## config.mk

```make
export PLATFORM = ihp-sg13g2
export DESIGN_NAME = amm_master_flat
export DESIGN_NICKNAME = d
export VERILOG_FILES = /design/src/rtl/amm_master_pkg.sv /design/src/rtl/amm_master_if.sv /design/src/rtl/amm_master_timeout.sv /design/src/rtl/amm_master.sv /design/src/flat_wrapper.sv
export SDC_FILE = /design/constraint.sdc
export NUM_CORES = 1
export LEC_CHECK = 0
export ABC_AREA = 1
export BUFFER_PORTS_ARGS = -buffer_cell sg13g2_buf_4
export CORE_MARGIN = 20
export CORE_UTILIZATION = 40
export DETAILED_ROUTE_END_ITERATION = 8
export PLACE_DENSITY = 0.75
export SYNTH_ARGS = -nofsm -noshare
export SYNTH_HDL_FRONTEND = slang
export SYNTH_HIERARCHICAL = 1
export SYNTH_SLANG_ARGS = --single-unit
```

## constraint.sdc

```tcl
create_clock -name clk_i -period 2.66 [get_ports clk_i]
set_input_delay 0.266 -clock clk_i [delete_from_list [all_inputs] [get_ports clk_i]]
set_output_delay 0.266 -clock clk_i [all_outputs]
set_load 0.005 [all_outputs]
```

## src/rtl/amm_master_pkg.sv

```systemverilog
// Shared types and defaults for the Avalon-MM command initiator.
// The watchdog is compiled in only when AMM_MASTER_TIMEOUT_EN is defined.
package amm_master_pkg;

  localparam int DEF_ADDR_W         = 8;
  localparam int DEF_DATA_W         = 32;
  localparam int DEF_MAX_PENDING    = 4;
  localparam int DEF_TIMEOUT_CYCLES = 1024;

  typedef enum logic [1:0] {
    ST_IDLE  = 2'd0,
    ST_BUSY  = 2'd1,
    ST_FLUSH = 2'd2
  } state_e;

  // The inflight counter must hold the value MAX_PENDING itself.
  function automatic int inflight_width(input int max_pending);
    return $clog2(max_pending + 1);
  endfunction

endpackage

```

## src/rtl/amm_master_if.sv

```systemverilog
// Command, response and Avalon-MM signal bundle of amm_master.
// The master modport is the initiator's view; slave is the environment's view.
interface amm_master_if
  import amm_master_pkg::*;
#(
  parameter int ADDR_W = DEF_ADDR_W,
  parameter int DATA_W = DEF_DATA_W
);

  logic              cmd_valid_i;
  logic              cmd_ready_o;
  logic              cmd_write_i;
  logic [ADDR_W-1:0] cmd_address_i;
  logic [DATA_W-1:0] cmd_writedata_i;

  logic              rsp_valid_o;
  logic [DATA_W-1:0] rsp_readdata_o;
  logic              rsp_error_o;

  logic [ADDR_W-1:0] amm_address_o;
  logic [DATA_W-1:0] amm_writedata_o;
  logic              amm_read_o;
  logic              amm_write_o;
  logic [DATA_W-1:0] amm_readdata_i;
  logic              amm_readdatavalid_i;
  logic              amm_waitrequest_i;

  modport master (
    input  cmd_valid_i, cmd_write_i, cmd_address_i, cmd_writedata_i,
    output cmd_ready_o,
    output rsp_valid_o, rsp_readdata_o, rsp_error_o,
    output amm_address_o, amm_writedata_o, amm_read_o, amm_write_o,
    input  amm_readdata_i, amm_readdatavalid_i, amm_waitrequest_i
  );

  modport slave (
    output cmd_valid_i, cmd_write_i, cmd_address_i, cmd_writedata_i,
    input  cmd_ready_o,
    input  rsp_valid_o, rsp_readdata_o, rsp_error_o,
    input  amm_address_o, amm_writedata_o, amm_read_o, amm_write_o,
    output amm_readdata_i, amm_readdatavalid_i, amm_waitrequest_i
  );

endinterface

```

## src/rtl/amm_master_timeout.sv

```systemverilog
// Watchdog counter: counts enabled cycles without bus progress and flags
// the cycle in which the LIMIT-th such cycle is reached.
module amm_master_timeout
  import amm_master_pkg::*;
#(
  parameter int LIMIT = DEF_TIMEOUT_CYCLES
) (
  input  logic clk_i,
  input  logic rst_n_i,
  input  logic enable_i,
  input  logic clear_i,
  output logic expire_o
);

  localparam int            CW   = (LIMIT > 2) ? $clog2(LIMIT) : 1;
  localparam logic [CW-1:0] LAST = CW'(LIMIT - 1);
  localparam logic [CW-1:0] ONE  = CW'(1);

  logic [CW-1:0] count_q;

  assign expire_o = enable_i && !clear_i && (count_q == LAST);

  // NOTE: sequential state is written only with <= so every flop samples pre-edge values.
  always_ff @(posedge clk_i or negedge rst_n_i) begin
    if (!rst_n_i) begin
      count_q <= '0;
    end else if (!enable_i || clear_i) begin
      count_q <= '0;
    end else begin
      count_q <= count_q + ONE;
    end
  end

endmodule

```

## src/rtl/amm_master.sv

```systemverilog
// Avalon-MM initiator: single-word reads/writes from a command stream with
// bounded pipelined reads; optional watchdog under AMM_MASTER_TIMEOUT_EN.
module amm_master
  import amm_master_pkg::*;
#(
  parameter int ADDR_W         = DEF_ADDR_W,
  parameter int DATA_W         = DEF_DATA_W,
  parameter int MAX_PENDING    = DEF_MAX_PENDING,
  parameter int TIMEOUT_CYCLES = DEF_TIMEOUT_CYCLES
) (
  input logic         clk_i,
  input logic         rst_n_i,
  amm_master_if.master bus
);

  localparam int            IW      = inflight_width(MAX_PENDING);
  localparam logic [IW-1:0] MAX_CNT = IW'(MAX_PENDING);
  localparam logic [IW-1:0] ONE     = IW'(1);

  state_e            state_q;
  logic [ADDR_W-1:0] addr_q;
  logic [DATA_W-1:0] wdata_q;
  logic              read_q;
  logic              write_q;
  logic [IW-1:0]     inflight_q;
  logic [IW-1:0]     inflight_d;
  logic              rsp_valid_q;
  logic [DATA_W-1:0] rsp_data_q;
`ifdef AMM_MASTER_TIMEOUT_EN
  logic              rsp_error_q;
`endif

  logic bus_accept;
  logic cmd_ready;
  logic cmd_accept;
  logic rd_inc;
  logic rd_dec;
  logic timeout_expire;

  // NOTE: every always_comb output gets a default first so no latch can be inferred.
  always_comb begin
    bus_accept = (read_q || write_q) && !bus.amm_waitrequest_i;
    cmd_ready  = (state_q != ST_FLUSH) && !timeout_expire &&
                 (state_q == ST_IDLE || !bus.amm_waitrequest_i) &&
                 (bus.cmd_write_i || (inflight_q < MAX_CNT) || bus.amm_readdatavalid_i);
    cmd_accept = bus.cmd_valid_i && cmd_ready;
    rd_inc     = cmd_accept && !bus.cmd_write_i;
    // Beats with nothing outstanding, or arriving during a flush, are dropped.
    rd_dec     = bus.amm_readdatavalid_i && (inflight_q != '0) && (state_q != ST_FLUSH);

    inflight_d = inflight_q;
    if (rd_inc && !rd_dec) begin
      inflight_d = inflight_q + ONE;
    end else if (!rd_inc && rd_dec) begin
      inflight_d = inflight_q - ONE;
    end
    if (state_q == ST_FLUSH && inflight_q != '0) begin
      inflight_d = inflight_q - ONE;
    end
  end

`ifdef AMM_MASTER_TIMEOUT_EN
  amm_master_timeout #(
    .LIMIT (TIMEOUT_CYCLES)
  ) u_timeout (
    .clk_i    (clk_i),
    .rst_n_i  (rst_n_i),
    .enable_i ((state_q == ST_BUSY || inflight_q != '0) && state_q != ST_FLUSH),
    .clear_i  (bus_accept || bus.amm_readdatavalid_i),
    .expire_o (timeout_expire)
  );
  assign bus.rsp_error_o = rsp_error_q;
`else
  assign timeout_expire  = 1'b0;
  assign bus.rsp_error_o = 1'b0;
`endif

  always_ff @(posedge clk_i or negedge rst_n_i) begin
    if (!rst_n_i) begin
      state_q     <= ST_IDLE;
      addr_q      <= '0;
      wdata_q     <= '0;
      read_q      <= 1'b0;
      write_q     <= 1'b0;
      inflight_q  <= '0;
      rsp_valid_q <= 1'b0;
      rsp_data_q  <= '0;
`ifdef AMM_MASTER_TIMEOUT_EN
      rsp_error_q <= 1'b0;
`endif
    end else begin
      inflight_q  <= inflight_d;
      rsp_valid_q <= rd_dec;
      rsp_data_q  <= rd_dec ? bus.amm_readdata_i : '0;
`ifdef AMM_MASTER_TIMEOUT_EN
      rsp_error_q <= 1'b0;
`endif
      if (timeout_expire) begin
        read_q  <= 1'b0;
        write_q <= 1'b0;
        state_q <= ST_FLUSH;
      end else begin
        unique case (state_q)
          ST_IDLE, ST_BUSY: begin
            // A new command while the current one completes keeps the strobe up.
            if (cmd_accept) begin
              addr_q  <= bus.cmd_address_i;
              wdata_q <= bus.cmd_writedata_i;
              read_q  <= !bus.cmd_write_i;
              write_q <= bus.cmd_write_i;
              state_q <= ST_BUSY;
            end else if (bus_accept) begin
              read_q  <= 1'b0;
              write_q <= 1'b0;
              state_q <= ST_IDLE;
            end
          end
          ST_FLUSH: begin
            if (inflight_q != '0) begin
              rsp_valid_q <= 1'b1;
              rsp_data_q  <= '0;
`ifdef AMM_MASTER_TIMEOUT_EN
              rsp_error_q <= 1'b1;
`endif
            end
            if (inflight_q <= ONE) begin
              state_q <= ST_IDLE;
            end
          end
          default: state_q <= ST_IDLE;
        endcase
      end
    end
  end

  assign bus.cmd_ready_o     = cmd_ready;
  assign bus.amm_address_o   = addr_q;
  assign bus.amm_writedata_o = wdata_q;
  assign bus.amm_read_o      = read_q;
  assign bus.amm_write_o     = write_q;
  assign bus.rsp_valid_o     = rsp_valid_q;
  assign bus.rsp_readdata_o  = rsp_data_q;

endmodule

```

## src/flat_wrapper.sv

```systemverilog
// flat-port wrapper written by rule: the top's interface ports become plain ports
module amm_master_flat import amm_master_pkg::*;
#(
  parameter int ADDR_W         = DEF_ADDR_W,
  parameter int DATA_W         = DEF_DATA_W,
  parameter int MAX_PENDING    = DEF_MAX_PENDING,
  parameter int TIMEOUT_CYCLES = DEF_TIMEOUT_CYCLES
)
  (clk_i, rst_n_i, bus_cmd_valid_i, bus_cmd_write_i, bus_cmd_address_i, bus_cmd_writedata_i, bus_cmd_ready_o, bus_rsp_valid_o, bus_rsp_readdata_o, bus_rsp_error_o, bus_amm_address_o, bus_amm_writedata_o, bus_amm_read_o, bus_amm_write_o, bus_amm_readdata_i, bus_amm_readdatavalid_i, bus_amm_waitrequest_i);
  amm_master_if #(.ADDR_W(ADDR_W), .DATA_W(DATA_W)) bus_i ();
  input logic clk_i;
  input logic rst_n_i;
  input wire logic [$bits(bus_i.cmd_valid_i)-1:0] bus_cmd_valid_i;
  input wire logic [$bits(bus_i.cmd_write_i)-1:0] bus_cmd_write_i;
  input wire logic [$bits(bus_i.cmd_address_i)-1:0] bus_cmd_address_i;
  input wire logic [$bits(bus_i.cmd_writedata_i)-1:0] bus_cmd_writedata_i;
  output wire logic [$bits(bus_i.cmd_ready_o)-1:0] bus_cmd_ready_o;
  output wire logic [$bits(bus_i.rsp_valid_o)-1:0] bus_rsp_valid_o;
  output wire logic [$bits(bus_i.rsp_readdata_o)-1:0] bus_rsp_readdata_o;
  output wire logic [$bits(bus_i.rsp_error_o)-1:0] bus_rsp_error_o;
  output wire logic [$bits(bus_i.amm_address_o)-1:0] bus_amm_address_o;
  output wire logic [$bits(bus_i.amm_writedata_o)-1:0] bus_amm_writedata_o;
  output wire logic [$bits(bus_i.amm_read_o)-1:0] bus_amm_read_o;
  output wire logic [$bits(bus_i.amm_write_o)-1:0] bus_amm_write_o;
  input wire logic [$bits(bus_i.amm_readdata_i)-1:0] bus_amm_readdata_i;
  input wire logic [$bits(bus_i.amm_readdatavalid_i)-1:0] bus_amm_readdatavalid_i;
  input wire logic [$bits(bus_i.amm_waitrequest_i)-1:0] bus_amm_waitrequest_i;
  assign bus_i.cmd_valid_i = bus_cmd_valid_i;
  assign bus_i.cmd_write_i = bus_cmd_write_i;
  assign bus_i.cmd_address_i = bus_cmd_address_i;
  assign bus_i.cmd_writedata_i = bus_cmd_writedata_i;
  assign bus_cmd_ready_o = bus_i.cmd_ready_o;
  assign bus_rsp_valid_o = bus_i.rsp_valid_o;
  assign bus_rsp_readdata_o = bus_i.rsp_readdata_o;
  assign bus_rsp_error_o = bus_i.rsp_error_o;
  assign bus_amm_address_o = bus_i.amm_address_o;
  assign bus_amm_writedata_o = bus_i.amm_writedata_o;
  assign bus_amm_read_o = bus_i.amm_read_o;
  assign bus_amm_write_o = bus_i.amm_write_o;
  assign bus_i.amm_readdata_i = bus_amm_readdata_i;
  assign bus_i.amm_readdatavalid_i = bus_amm_readdatavalid_i;
  assign bus_i.amm_waitrequest_i = bus_amm_waitrequest_i;
  amm_master #(.ADDR_W(ADDR_W), .DATA_W(DATA_W), .MAX_PENDING(MAX_PENDING), .TIMEOUT_CYCLES(TIMEOUT_CYCLES)) u_core (.clk_i(clk_i), .rst_n_i(rst_n_i), .bus(bus_i));
endmodule
```

# Word level (Yosys, flattened, before mapping)
# Cells that the tools add are included.
# totals
romBits,0
output_inout_bits,77
elab_cells,58
in_bits,78
n_memories,0
ff_bits,80
ramBits,0
latch_bits,0
# classes
magnitude_cmp,2
mul,0
n_addsub,2
muxes,15
div_mod_pow,0
bitwise,0
n_reduce_logical,26
shifts,0
n_eq_ne,5
# op_table
cell,count
two-way mux 32 bit,3
logical AND 1 bit,10
two-way mux 3 bit,3
two-way mux 2 bit,3
AND reduction 2 bit,3
nonzero test 3 bit,2
two-way mux 1 bit,5
zero test 1 bit,4
logical OR 1 bit,4
"!= test 2 bit, second input constant",2
one-hot mux 2 bit (2 select lines),1
"adder 3 x 1 -> 3 bit, second input constant",1
"less-or-equal comparator 3 x 1 -> 1 bit, second input constant",1
"less-than comparator 3 bit, second input constant",1
"!= test 3 x 1 -> 1 bit, second input constant",1
"subtractor 3 x 1 -> 3 bit, second input constant",1
"equality test 2 x 1 -> 1 bit, second input constant",1
"equality test 2 bit, second input constant",1
zero test 2 bit,1
nonzero test 2 bit,1
OR reduction 2 bit,1

# Logic depth before layout (Yosys ltp)
# Gate-level depths: netlist of the first run.
# depth
ltp_word,11
mapped_depth,9

# Worst setup path before layout of the first run
# OpenSTA, ideal clock, no wires.
# synth_timing
path_kind,in2reg
from,in bus_cmd_write_i
to,"reg u_core.addr_q[2], in the netlist u_core/bus.amm_address_o[2]"
t_arrival_ns,0.877
path_stages,7
t_required_ns,2.538
slack_ns,1.661
n_path_buf,2
path_cell_list,inv_2 -> nand3_1 -> and2_1 -> nand2_1 -> buf_2 -> buf_4 -> mux2_1
# synth_between
elab_chain_cells,5
# synth_rtl
element,line_no,source
"start, declared",flat_wrapper.sv:14,input wire logic [$bits(bus_i.cmd_write_i)-1:0] bus_cmd_write_i;
logical OR 1 bit (2 in a row),amm_master.sv:45,(bus.cmd_write_i || (inflight_q < MAX_CNT) || bus.amm_readdatavalid_i);
logical AND 1 bit,amm_master.sv:44,(state_q == ST_IDLE || !bus.amm_waitrequest_i) &&
net bus_cmd_ready_o,flat_wrapper.sv:17,output wire logic [$bits(bus_i.cmd_ready_o)-1:0] bus_cmd_ready_o;
logical AND 1 bit,amm_master.sv:46,cmd_accept = bus.cmd_valid_i && cmd_ready;
AND reduction 2 bit (no source line),--,
"end signal, assigned",amm_master.sv:107,addr_q <= bus.cmd_address_i;
"end, declared",amm_master.sv:21,logic [ADDR_W-1:0] addr_q;
# The timed path passes the listed nets, and every way through them passes these cells.
# A chain may end at the register's enable or synchronous reset.

# Final worst setup path of the first run
# layout_timing
from,reg u_core.inflight_q[2]
to,"reg u_core.wdata_q[12], in the netlist u_core/bus.amm_writedata_o[12]"
# layout_between
elab_chain_cells,6
# layout_rtl
element,line_no,source
"start, declared",amm_master.sv:25,logic [IW-1:0] inflight_q;
"start signal, assigned",amm_master.sv:92,inflight_q <= inflight_d;
less-than comparator 3 bit,amm_master.sv:45,
logical OR 1 bit (2 in a row),amm_master.sv:45,
logical AND 1 bit,amm_master.sv:44,
logical AND 1 bit,amm_master.sv:46,
AND reduction 2 bit (no source line),--,
"end signal, assigned",amm_master.sv:108,wdata_q <= bus.cmd_writedata_i;
"end, declared",amm_master.sv:22,logic [DATA_W-1:0] wdata_q;
# No other way between the ends.

==> qor.csv, run 1 <==
stage,metric,value,unit
cells_and_area,multi-input logic area,1270,sq um
power,Clock Power Share,21.0,%
power,sequential fraction of design power,59.1,%
critical_path,r2r worst-path depth,7,
floorplanning,Die Wd,155,microns
timing,period utilization,52.6,%
placed_design,Port Buf Inserts,153,
power,switching share of power,17.5,%
cells_and_area,fillcell total,576,
cells_and_area,share of cells above drive strength 1,44.8,%
yosys,Synth area leaders,"dfrbpq_1 73%, mux2_1 14%, nor2b_1 5.7%, nand2_1 1.4%, buf_4 1.1%",
critical_path,R2R Setup Slk,1260,ps
floorplanning,Die Span Y,155,microns
job,MaxCap Viol Count,0,
yosys,synthesized cell area,5300,sq um
worst_hold_path,critical hold path startpoint,bus_amm_readdata_i[20],
timing,RSZ-0062 raised after global routing,false,
cells_and_area,ant diodes,0,
cells_and_area,Reg area,3870,sq um
cts,Worst-path clk slew,30,ps
placed_design,routability cong.,0.557,
routing,vias per inst,5.00,
critical_path,reg2reg end,u_core/bus.amm_writedata_o[12],
routing,total wire length,11400,microns
timing,final setup TNS,0,ps
yosys,most instantiated cells after synthesis,"79 x dfrbpq_1, 40 x mux2_1, 33 x nor2b_1",
power,Pwr per Cell Area,440,nW/um^2
global_routing,gr ovfl total,0,
placed_design,DPL Wire Length,9640,microns
timing,achievable frequency,714,MHz
critical_path,Crit Path Category,reg2reg,
cts,CTS tree,built,
cells_and_area,"Core Util, Final",63.5,%
yosys,Cells after Synth,200,
routing,residual DRC count,0,
yosys,Unique masters post-synth,20,
timing,"Slew Viols, Final",0,
yosys,"count leader, synth",dfrbpq_1,
status,failing checks,max-fanout violations,
floorplanning,initial cell density of the core,42.1,%
worst_hold_path,WHS Endpoint,u_core/bus.rsp_readdata_o[20],
yosys,dominant synthesized flop cell,dfrbpq_1,
routing,Initial DRC Count,35,
routing,DRT Pass-1 Iters,3,
cts,CTS H-Tree Depth,4,
critical_path,"Data arrival, critical path",1610,ps
timing,max-fanout violation count,1,
timing,Max transition margin,89.8,%
yosys,"Seq/Total Area, Yosys",73.0,%
cells_and_area,area grow syn2layout,50.6,%
power,Net Sw Power,0.615,mW
critical_path,reg2reg start,u_core/inflight_q[2],
cts,setup bufs post-CTS,0,
cts,total CTS buffers,17,
routing,Detail Route Antenna Nets,0,
timing,setup violators final,0,
timing,Tightest Pin Transition,256,ps
timing,Hold Worst Slack,86.0,ps
routing,wire per inst,29.7,microns
routing,Vias,1920,
placed_design,Placed Instance Area,7580,sq um
yosys,leading area contributor after synthesis,dfrbpq_1,
power,Logic pwr share,19.9,%
cts,Max clock buf depth,2,
power,Tot Pwr,3.51,mW
cts,clock latency on the worst-skew pair,330,ps
power,Internal,2.90,mW
yosys,share of the synthesized area in the top cell type,73.0,%
timing,Final Hold Viols,0,
global_routing,largest net degree at the start of global routing,17,
timing,min Tclk post-route,1400,ps
yosys,syn avg cell area,26.5,sq um
cells_and_area,post-route cell area,7980,sq um
critical_path,Startpoint Class,register,
worst_hold_path,hold path depth,2,
floorplanning,die area,24100,sq um
global_routing,vias in the first global route,2168,
yosys,syn_nets,278,
floorplanning,Core Rows,29,
critical_path,required time of the critical path,2870,ps
power,VDD IR-drop max,4.80,mV
cells_and_area,nets,463,
critical_path,worst-path fanout max,8,
global_routing,initial antenna violation count,0,
cts,clock sink count,79,
cts,hold_buf cts,0,
yosys,Synth warnings,4,
global_routing,first-pass GRT wire length,16800,microns
critical_path,Worst Setup End Kind,register,
floorplanning,Core Region,12600,sq um
power,Lkg Pwr,366,nW
global_routing,Total GRT Usage,6.63,%
worst_hold_path,Hold WC Path Type,in2reg,
cts,Root Buffer,buf_4,
status,status,"finished, violations left",
floorplanning,I/O Pins,155,
timing,skew final,2.57,ps
floorplanning,Tapcells,0,
cts,post-CTS sizing,0,
yosys,Yosys reg bits,79,
==> power by group through the flow <==
| stage | Sequential [mW] | Clock, mW | Combinational [mW] |
|---|---|---|---|
| finish | 2.08 | 0.739 | 0.698 |
| global route | 2.10 | 0.801 | 0.758 |
| CTS | 2.08 | 0.759 | 0.716 |
| detailed placement | 2.09 | 0 | 0.712 |
| global placement | 2.09 | 0 | 0.699 |
| floorplan | 2.08 | 0 | 0.251 |
==> per-stage QoR <==
stage / instances / worst slack, ps
3_3_place_gp: 366 / 1140
3_5_place_dp: 366 / 1070
2_1_floorplan: 200 / 1660
4_1_cts: 384 / 1240
5_1_grt: 384 / 1140
6_report: 384 / 1260
==> cell type report <==
type | count | share of cell area [%]
Sequential cell | 79 | 48.5
Inverter | 10 | 0.705
Clock buffer | 17 | 4.91
Clock inverter | 1 | 0.0682
Timing Repair Buffer | 175 | 29.8
Multi-Input combinational cell | 101 | 15.9
Tie cell | 1 | 0.0910
==> worst max-delay path by stage <==
stage,start,endpoint,cells after the start
floorplan,bus_cmd_write_i,u_core/bus.amm_address_o[2],7
detailed placement,bus_amm_readdatavalid_i,u_core/bus.amm_writedata_o[12],9
CTS,u_core/inflight_q[2],u_core/bus.amm_writedata_o[12],7
global route,u_core/inflight_q[2],u_core/bus.amm_writedata_o[12],7
finish,u_core/inflight_q[2],u_core/bus.amm_writedata_o[12],7
global placement,bus_amm_readdatavalid_i,u_core/bus.amm_writedata_o[10],9
==> cells by family after synthesis <==
group	share of synthesized area [%]
buffers and inverters	2.88
other	0.137
flip-flops	73.0
multiplexers	13.7
AND/OR/NAND/NOR	8.73
XOR/XNOR	0.274
AO/OA/AOI/OAI	1.23
==> per-layer routing <==
layer   vias up  wire length, microns  global-route usage (%)
Metal1     1091                     -                       -
Metal2      825                  6280                    16.3
Metal3        4                  5120                    10.8
Metal4        0                     8                       0
Metal5        -                     0                       0
==> critical path, cell delays in order, from the launching register on <==
cell and delay [ps]:
dfrbpq_1 210, nand3_1 90, and2_1 90, nand2_1 100
buf_1 190, buf_1 180, buf_1 230, mux2_1 210
==> layout by cell type, fill, tap and decap left out <==
cell | netlist | layout
inv_1 | 9 | 10
nand2_2 | 1 | 1
nand2_1 | 10 | 10
nor2_1 | 2 | 2
dfrbpq_1 | 79 | 79
and2_1 | 1 | 1
o21ai_1 | 5 | 5
buf_8 | 0 | 16
tielo | 1 | 1
buf_1 | 4 | 22
xnor2_1 | 1 | 1
mux2_1 | 40 | 40
a21oi_1 | 1 | 1
nor2b_1 | 33 | 33
nand2b_1 | 1 | 1
nand3_1 | 4 | 4
a22oi_1 | 1 | 1
buf_4 | 4 | 154
inv_2 | 1 | 1
nand4_1 | 1 | 1
==> sequential cells by signal (all words and copies together), names as in the netlist <==
name	count
u_core/bus.amm_writedata_o	32
u_core/bus.rsp_readdata_o	32
u_core/bus.amm_address_o	8
u_core/inflight_q	3
u_core/bus.amm_read_o	1
u_core/bus.amm_write_o	1
u_core/bus.rsp_valid_o	1
u_core/state_q	1
Note: power is estimated with default switching activity, not from simulation.
==> run 2, diff against run 1 <==
- clock period: 2.66 -> 1.44 ns (I/O delays scaled with it)
==> run 2 against run 1 <==
Against the previous run: the flow still finishes with violations (max-fanout violations); largest cell class unchanged; sequential cell count stayed put; final cell count is 20% higher; clock skew hardly changed; global-route usage is 0.82 points higher; routed wire length is 19% higher; critical path depth is 2 higher; clock power is 85% higher.
==> qor.csv, run 2 (synthesized netlist as in run 1, its figures left out) <==
stage,metric,value,unit,change
critical_path,CP Buf/Inv Count,5,,+2
timing,Tightest Pin Transition,247,ps,-8.56 ps
cells_and_area,fillcell total,495,,-14%
critical_path,Startpoint Class,input port,,
floorplanning,Core Rows,29,,unchanged
critical_path,Worst path max stage delay,370,ps,+140 ps
critical_path,required time of the critical path,1650,ps,-1220 ps
critical_path,Crit path max-delay family,buffers and inverters,,
cts,CTS tree,built,,
timing,skew final,2.28,ps,-0.289 ps
global_routing,largest net degree at the start of global routing,17,,unchanged
status,status,"finished, violations left",,
status,failing checks,max-fanout violations,,
critical_path,worst setup path start,bus_cmd_write_i,,
placed_design,dpl cells,376,,+2.7%
critical_path,reg2reg end,u_core/bus.amm_writedata_o[4],,
critical_path,Worst Setup End Kind,register,,
critical_path,"Data arrival, critical path",1430,ps,-180 ps
cts,total CTS buffers,17,,unchanged
critical_path,R2R Setup Slk,300,ps,-960 ps
power,Lkg Pwr,318,nW,-13%
placed_design,pre-CTS WS,248,ps,-826 ps
routing,Vias,2294,,+19%
critical_path,r2r worst-path depth,6,,-1
critical_path,reg2reg start,u_core/inflight_q[2],,
placed_design,DPL Wire Length,10000,microns,+4.1%
critical_path,crit-path most repeated cell,buf_2,,
placed_design,Placed Instance Area,7680,sq um,+1.3%
power,Pwr per Cell Area,727,nW/um^2,+65%
floorplanning,initial cell density of the core,42.1,%,unchanged
routing,Initial DRC Count,78,,+120%
routing,vias per inst,4.97,,-0.69%
cells_and_area,Final Non-Filler Cells,462,,+20%
placed_design,routability cong.,0.560,,+0.45%
timing,Max transition margin,90.1,%,+0.34 points
floorplanning,I/O Pins,155,,unchanged
timing,setup violators final,0,,unchanged
routing,residual DRC count,0,,unchanged
cts,hold_buf cts,48,,+48
timing,period utilization,84.7,%,
floorplanning,Die Span Y,155,microns,unchanged
cells_and_area,area grow syn2layout,73.4,%,
floorplanning,die area,24100,sq um,unchanged
cells_and_area,ant diodes,0,,unchanged
critical_path,CP max stage cell,dlygate4sd3_1,,
global_routing,vias in the first global route,2543,,+17%
cts,clock sink count,79,,unchanged
cts,Root Buffer,buf_4,,
timing,RSZ-0062 raised after global routing,false,,
routing,wire per inst,29.5,microns,-0.83%
critical_path,"Cell Chain, Critical Path","dlygate4sd3_1, buf_4, inv_2, nand3_1, and2_1, nand2_1, buf_2, buf_2, mux2_1",,
global_routing,Total GRT Usage,7.45,%,+0.82 points
floorplanning,Tapcells,0,,unchanged
cells_and_area,nets,541,,+17%
timing,min setup slack post-route,220,ps,-1040 ps
cts,CTS H-Tree Depth,4,,unchanged
cts,post-CTS sizing,0,,unchanged
cts,Max clock buf depth,2,,unchanged
power,VDD IR-drop max,11.2,mV,+130%
cells_and_area,post-route cell area,9190,sq um,+15%
global_routing,first-pass GRT wire length,19200,microns,+15%
cts,clock latency on the worst-skew pair,320,ps,about the same
critical_path,worst-path fanout max,8,,unchanged
routing,DRT Pass-1 Iters,4,,+1
cells_and_area,"Core Util, Final",73.0,%,+9.6 points
critical_path,Worst setup endpoint,u_core/bus.amm_writedata_o[4],,
worst_hold_path,Hold WC Path Type,in2reg,,
critical_path,CP Depth,9,,+2
floorplanning,Die Wd,155,microns,unchanged
job,MaxCap Viol Count,0,,unchanged
placed_design,Port Buf Inserts,153,,unchanged
timing,Final Hold Viols,0,,unchanged
cells_and_area,most frequent cells in the layout,"154 x buf_4, 79 x dfrbpq_1, 68 x dlygate4sd3_1",,
timing,achievable frequency,820,MHz,
cts,Worst-path clk slew,30,ps,about the same
floorplanning,Core Region,12600,sq um,unchanged
timing,final setup TNS,0,ps,unchanged
timing,min Tclk post-route,1220,ps,
global_routing,gr ovfl total,0,,unchanged
cells_and_area,"commonest non-fill, non-tap cell in the layout",buf_4,,
global_routing,initial antenna violation count,0,,unchanged
critical_path,Crit Path Category,in2reg,,
timing,max-fanout violation count,1,,unchanged
routing,Detail Route Antenna Nets,0,,unchanged
cells_and_area,share of cells above drive strength 1,38.3,%,-6.5 points
cts,setup bufs post-CTS,0,,unchanged
timing,"Slew Viols, Final",0,,unchanged
routing,total wire length,13600,microns,+19%
==> run 2: where the power goes <==
part,internal (mW),switching (mW)
combinational,0.967,0.495
clock,0.837,0.529
sequential,3.66,0.186
==> run 2: worst min-delay path by stage <==
stage | from | depth (start not counted) | end
6_report | bus_cmd_writedata_i[18] | 2 | u_core/bus.amm_writedata_o[18]
5_1_grt | bus_cmd_writedata_i[18] | 2 | u_core/bus.amm_writedata_o[18]
4_1_cts | bus_cmd_address_i[6] | 2 | u_core/bus.amm_address_o[6]
3_5_place_dp | bus_amm_readdata_i[25] | 2 | u_core/bus.rsp_readdata_o[25]
3_3_place_gp | u_core/state_q[0] | 2 | u_core/state_q[0]
2_1_floorplan | bus_amm_readdata_i[0] | 1 | u_core/bus.rsp_readdata_o[0]
==> run 2: area by class of cell <==
class                           count  area (sq um)  share of cell area (%)
Multi-Input combinational cell    101          1270                    13.8
Clock inverter                      1          5.44                  0.0593
Clock buffer                       17           392                    4.27
Tie cell                            1          7.26                  0.0790
Inverter                           10          56.2                   0.612
Timing Repair Buffer              253          3590                    39.0
Sequential cell                    79          3870                    42.1
==> run 2: stage by stage <==
step / total power [mW] / hold WS [ps]
floorplan: 4.30 / 234
global route: 6.95 / 3.13
global placement: 5.17 / 294
finish: 6.68 / 19.1
detailed placement: 5.21 / 298
CTS: 6.68 / 0.444
==> run 2: metal layers <==
| layer | global-route usage, % | routed length (microns) | up-vias |
|---|---|---|---|
| Metal5 | 0 | 0 | - |
| Metal4 | 0 | 174 | 0 |
| Metal3 | 10.5 | 5250 | 19 |
| Metal2 | 20.5 | 8190 | 1025 |
| Metal1 | - | - | 1250 |
==> run 3, diff against run 2 <==
- clock period: 1.44 -> 1.2 ns (I/O delays scaled with it)
==> run 3 against run 2 <==
Against the previous run: the flow still finishes with violations (max-fanout violations); worst hold slack improved by 12 ps; combinational power increased by 22%; critical path depth stayed put; final cell count rose by 0.87%; clock skew is 9.0 ps higher; global-route usage up 0.48 points; register-to-register slack worse by 190 ps; die area stayed put; sequential cell count unchanged; first-iteration DRC count grew 13%; utilization up 0.91 points; critical path type unchanged; highest routed layer unchanged.
==> qor.csv, run 3 (synthesized netlist as in run 1, its figures left out) <==
stage,metric,value,unit,change
timing,min Tclk post-route,1160,ps,
routing,Vias,2296,,+0.087%
cells_and_area,Final Non-Filler Cells,466,,+0.87%
cts,CTS tree,built,,
timing,setup violators final,0,,unchanged
routing,Detail Route Antenna Nets,0,,unchanged
placed_design,Placed Instance Area,7650,sq um,-0.43%
floorplanning,Die Span Y,155,microns,unchanged
power,Tot Pwr,8.05,mW,+21%
floorplanning,Core Region,12600,sq um,unchanged
timing,skew final,11.3,ps,+9.00 ps
critical_path,required time of the critical path,1410,ps,-240 ps
power,Pwr per Cell Area,865,nW/um^2,+19%
global_routing,initial antenna violation count,0,,unchanged
routing,DRT Pass-1 Iters,4,,unchanged
cells_and_area,ant diodes,0,,unchanged
status,failing checks,max-fanout violations,,
power,Lkg Pwr,321,nW,+1.0%
global_routing,vias in the first global route,2503,,-1.6%
worst_hold_path,hold path depth,3,,+1
critical_path,"Data arrival, critical path",1370,ps,-60 ps
cells_and_area,"commonest non-fill, non-tap cell in the layout",buf_4,,
placed_design,dpl cells,371,,-1.3%
power,VDD IR-drop max,8.78,mV,-22%
cts,clock latency on the worst-skew pair,340,ps,+20 ps
timing,Tightest Pin Transition,226,ps,-21.4 ps
global_routing,first-pass GRT wire length,20100,microns,+4.5%
timing,max-fanout violation count,1,,unchanged
routing,WL Metal4,110,microns,-37%
timing,achievable frequency,863,MHz,
routing,Metal2 wire length,8180,microns,-0.17%
critical_path,Startpoint Class,input port,,
global_routing,gr ovfl total,0,,unchanged
worst_hold_path,Hold WC Path Type,in2reg,,
floorplanning,Tapcells,0,,unchanged
routing,WL Metal3,5410,microns,+3.2%
placed_design,DPL Wire Length,9940,microns,-0.90%
timing,RSZ-0062 raised after global routing,false,,
global_routing,largest net degree at the start of global routing,17,,unchanged
timing,Max transition margin,91.0,%,+0.86 points
cts,clock sink count,79,,unchanged
critical_path,r2r worst-path depth,6,,unchanged
cts,CTS H-Tree Depth,4,,unchanged
cells_and_area,nets,545,,+0.74%
cts,total CTS buffers,17,,unchanged
floorplanning,Die Wd,155,microns,unchanged
floorplanning,initial cell density of the core,42.1,%,unchanged
cells_and_area,most frequent cells in the layout,"154 x buf_4, 79 x dfrbpq_1, 77 x dlygate4sd3_1",,
timing,"Slew Viols, Final",0,,unchanged
routing,Initial DRC Count,88,,+13%
floorplanning,die area,24100,sq um,unchanged
routing,total wire length,13700,microns,+0.65%
cts,post-CTS sizing,0,,unchanged
status,status,"finished, violations left",,
cts,Worst-path clk slew,30,ps,about the same
cells_and_area,fillcell total,459,,-7.3%
timing,final setup TNS,0,ps,unchanged
routing,vias per inst,4.93,,-0.77%
cells_and_area,area grow syn2layout,75.5,%,
cts,Root Buffer,buf_4,,
routing,residual DRC count,0,,unchanged
timing,period utilization,96.5,%,
placed_design,routability cong.,0.555,,-0.88%
critical_path,worst-path fanout max,8,,unchanged
cells_and_area,share of cells above drive strength 1,38.4,%,+0.10 points
global_routing,Total GRT Usage,7.93,%,+0.48 points
cts,Max clock buf depth,2,,unchanged
cells_and_area,post-route cell area,9300,sq um,+1.2%
critical_path,Worst Setup End Kind,register,,
floorplanning,I/O Pins,155,,unchanged
placed_design,Port Buf Inserts,153,,unchanged
critical_path,Crit Path Category,in2reg,,
timing,Final Hold Viols,0,,unchanged
job,MaxCap Viol Count,0,,unchanged
floorplanning,Core Rows,29,,unchanged
routing,wire per inst,29.4,microns,-0.21%
## run 3: what timing repair did
item / in CTS / in global routing
hold buffers: 77 / 0
setup endpoints to repair: 0 / 0
hold endpoints to repair: 73 / 0
setup buffers: 0 / 0
## run 3: through the flow
| stage | hold WS, ps | util, % | setup slack (ps) |
|---|---|---|---|
| 4_1_cts | 21.8 | 74.0 | 57.6 |
| 3_3_place_gp | 273 | 60.8 | 136 |
| 2_1_floorplan | 210 | - | 297 |
| 3_5_place_dp | 273 | 60.8 | 98.3 |
| 5_1_grt | 31.3 | 74.0 | 17.5 |
| 6_report | 31.0 | 74.0 | 41.6 |
## run 3: final timing paths
path | startpoint | endpoint | slack, ps
max in group asynchronous | rst_n_i | u_core/bus.amm_address_o[7] | 740
min | bus_amm_readdatavalid_i | u_core/bus.rsp_valid_o | 30
min in group asynchronous | rst_n_i | u_core/bus.rsp_readdata_o[31] | 110
max reg2reg | u_core/inflight_q[2] | u_core/bus.amm_writedata_o[5] | 110
min reg2reg | u_core/state_q[0] | u_core/state_q[0] | 300
max | bus_cmd_write_i | u_core/bus.amm_writedata_o[5] | 40
## run 3: final cells by class
cell class	count	area (sq um)	area share [%]
clock buffer	17	392	4.21
clock inverter	1	5.44	0.0585
inverter	10	56.2	0.605
multi-input combinational	101	1270	13.6
sequential	79	3870	41.6
tie	1	7.26	0.0780
timing repair buffer	257	3700	39.8
## run 3: report_power, final
part / switching [mW] / internal, mW / total, mW
sequential: 0.219 / 4.39 / 4.61
clock: 0.653 / 1.01 / 1.66
combinational: 0.586 / 1.19 / 1.78
total: 1.46 / 6.59 / 8.05
## run 3: critical path, cell delays in order
cell,delay (ps)
dlygate4sd3_1,380
buf_4,80
inv_2,30
nand3_1,70
and2_1,90
nand2_1,70
buf_2,150
buf_2,170
mux2_1,190
## run 3: layer usage
| metal | track usage, % | up-vias | part of all wire (%) |
|---|---|---|---|
| Metal3 | 10.9 | 19 | 40 |
| Metal4 | 0 | 0 | 0.80 |
| Metal1 | - | 1252 | - |
| Metal5 | 0 | - | 0 |
| Metal2 | 22.2 | 1025 | 60 |
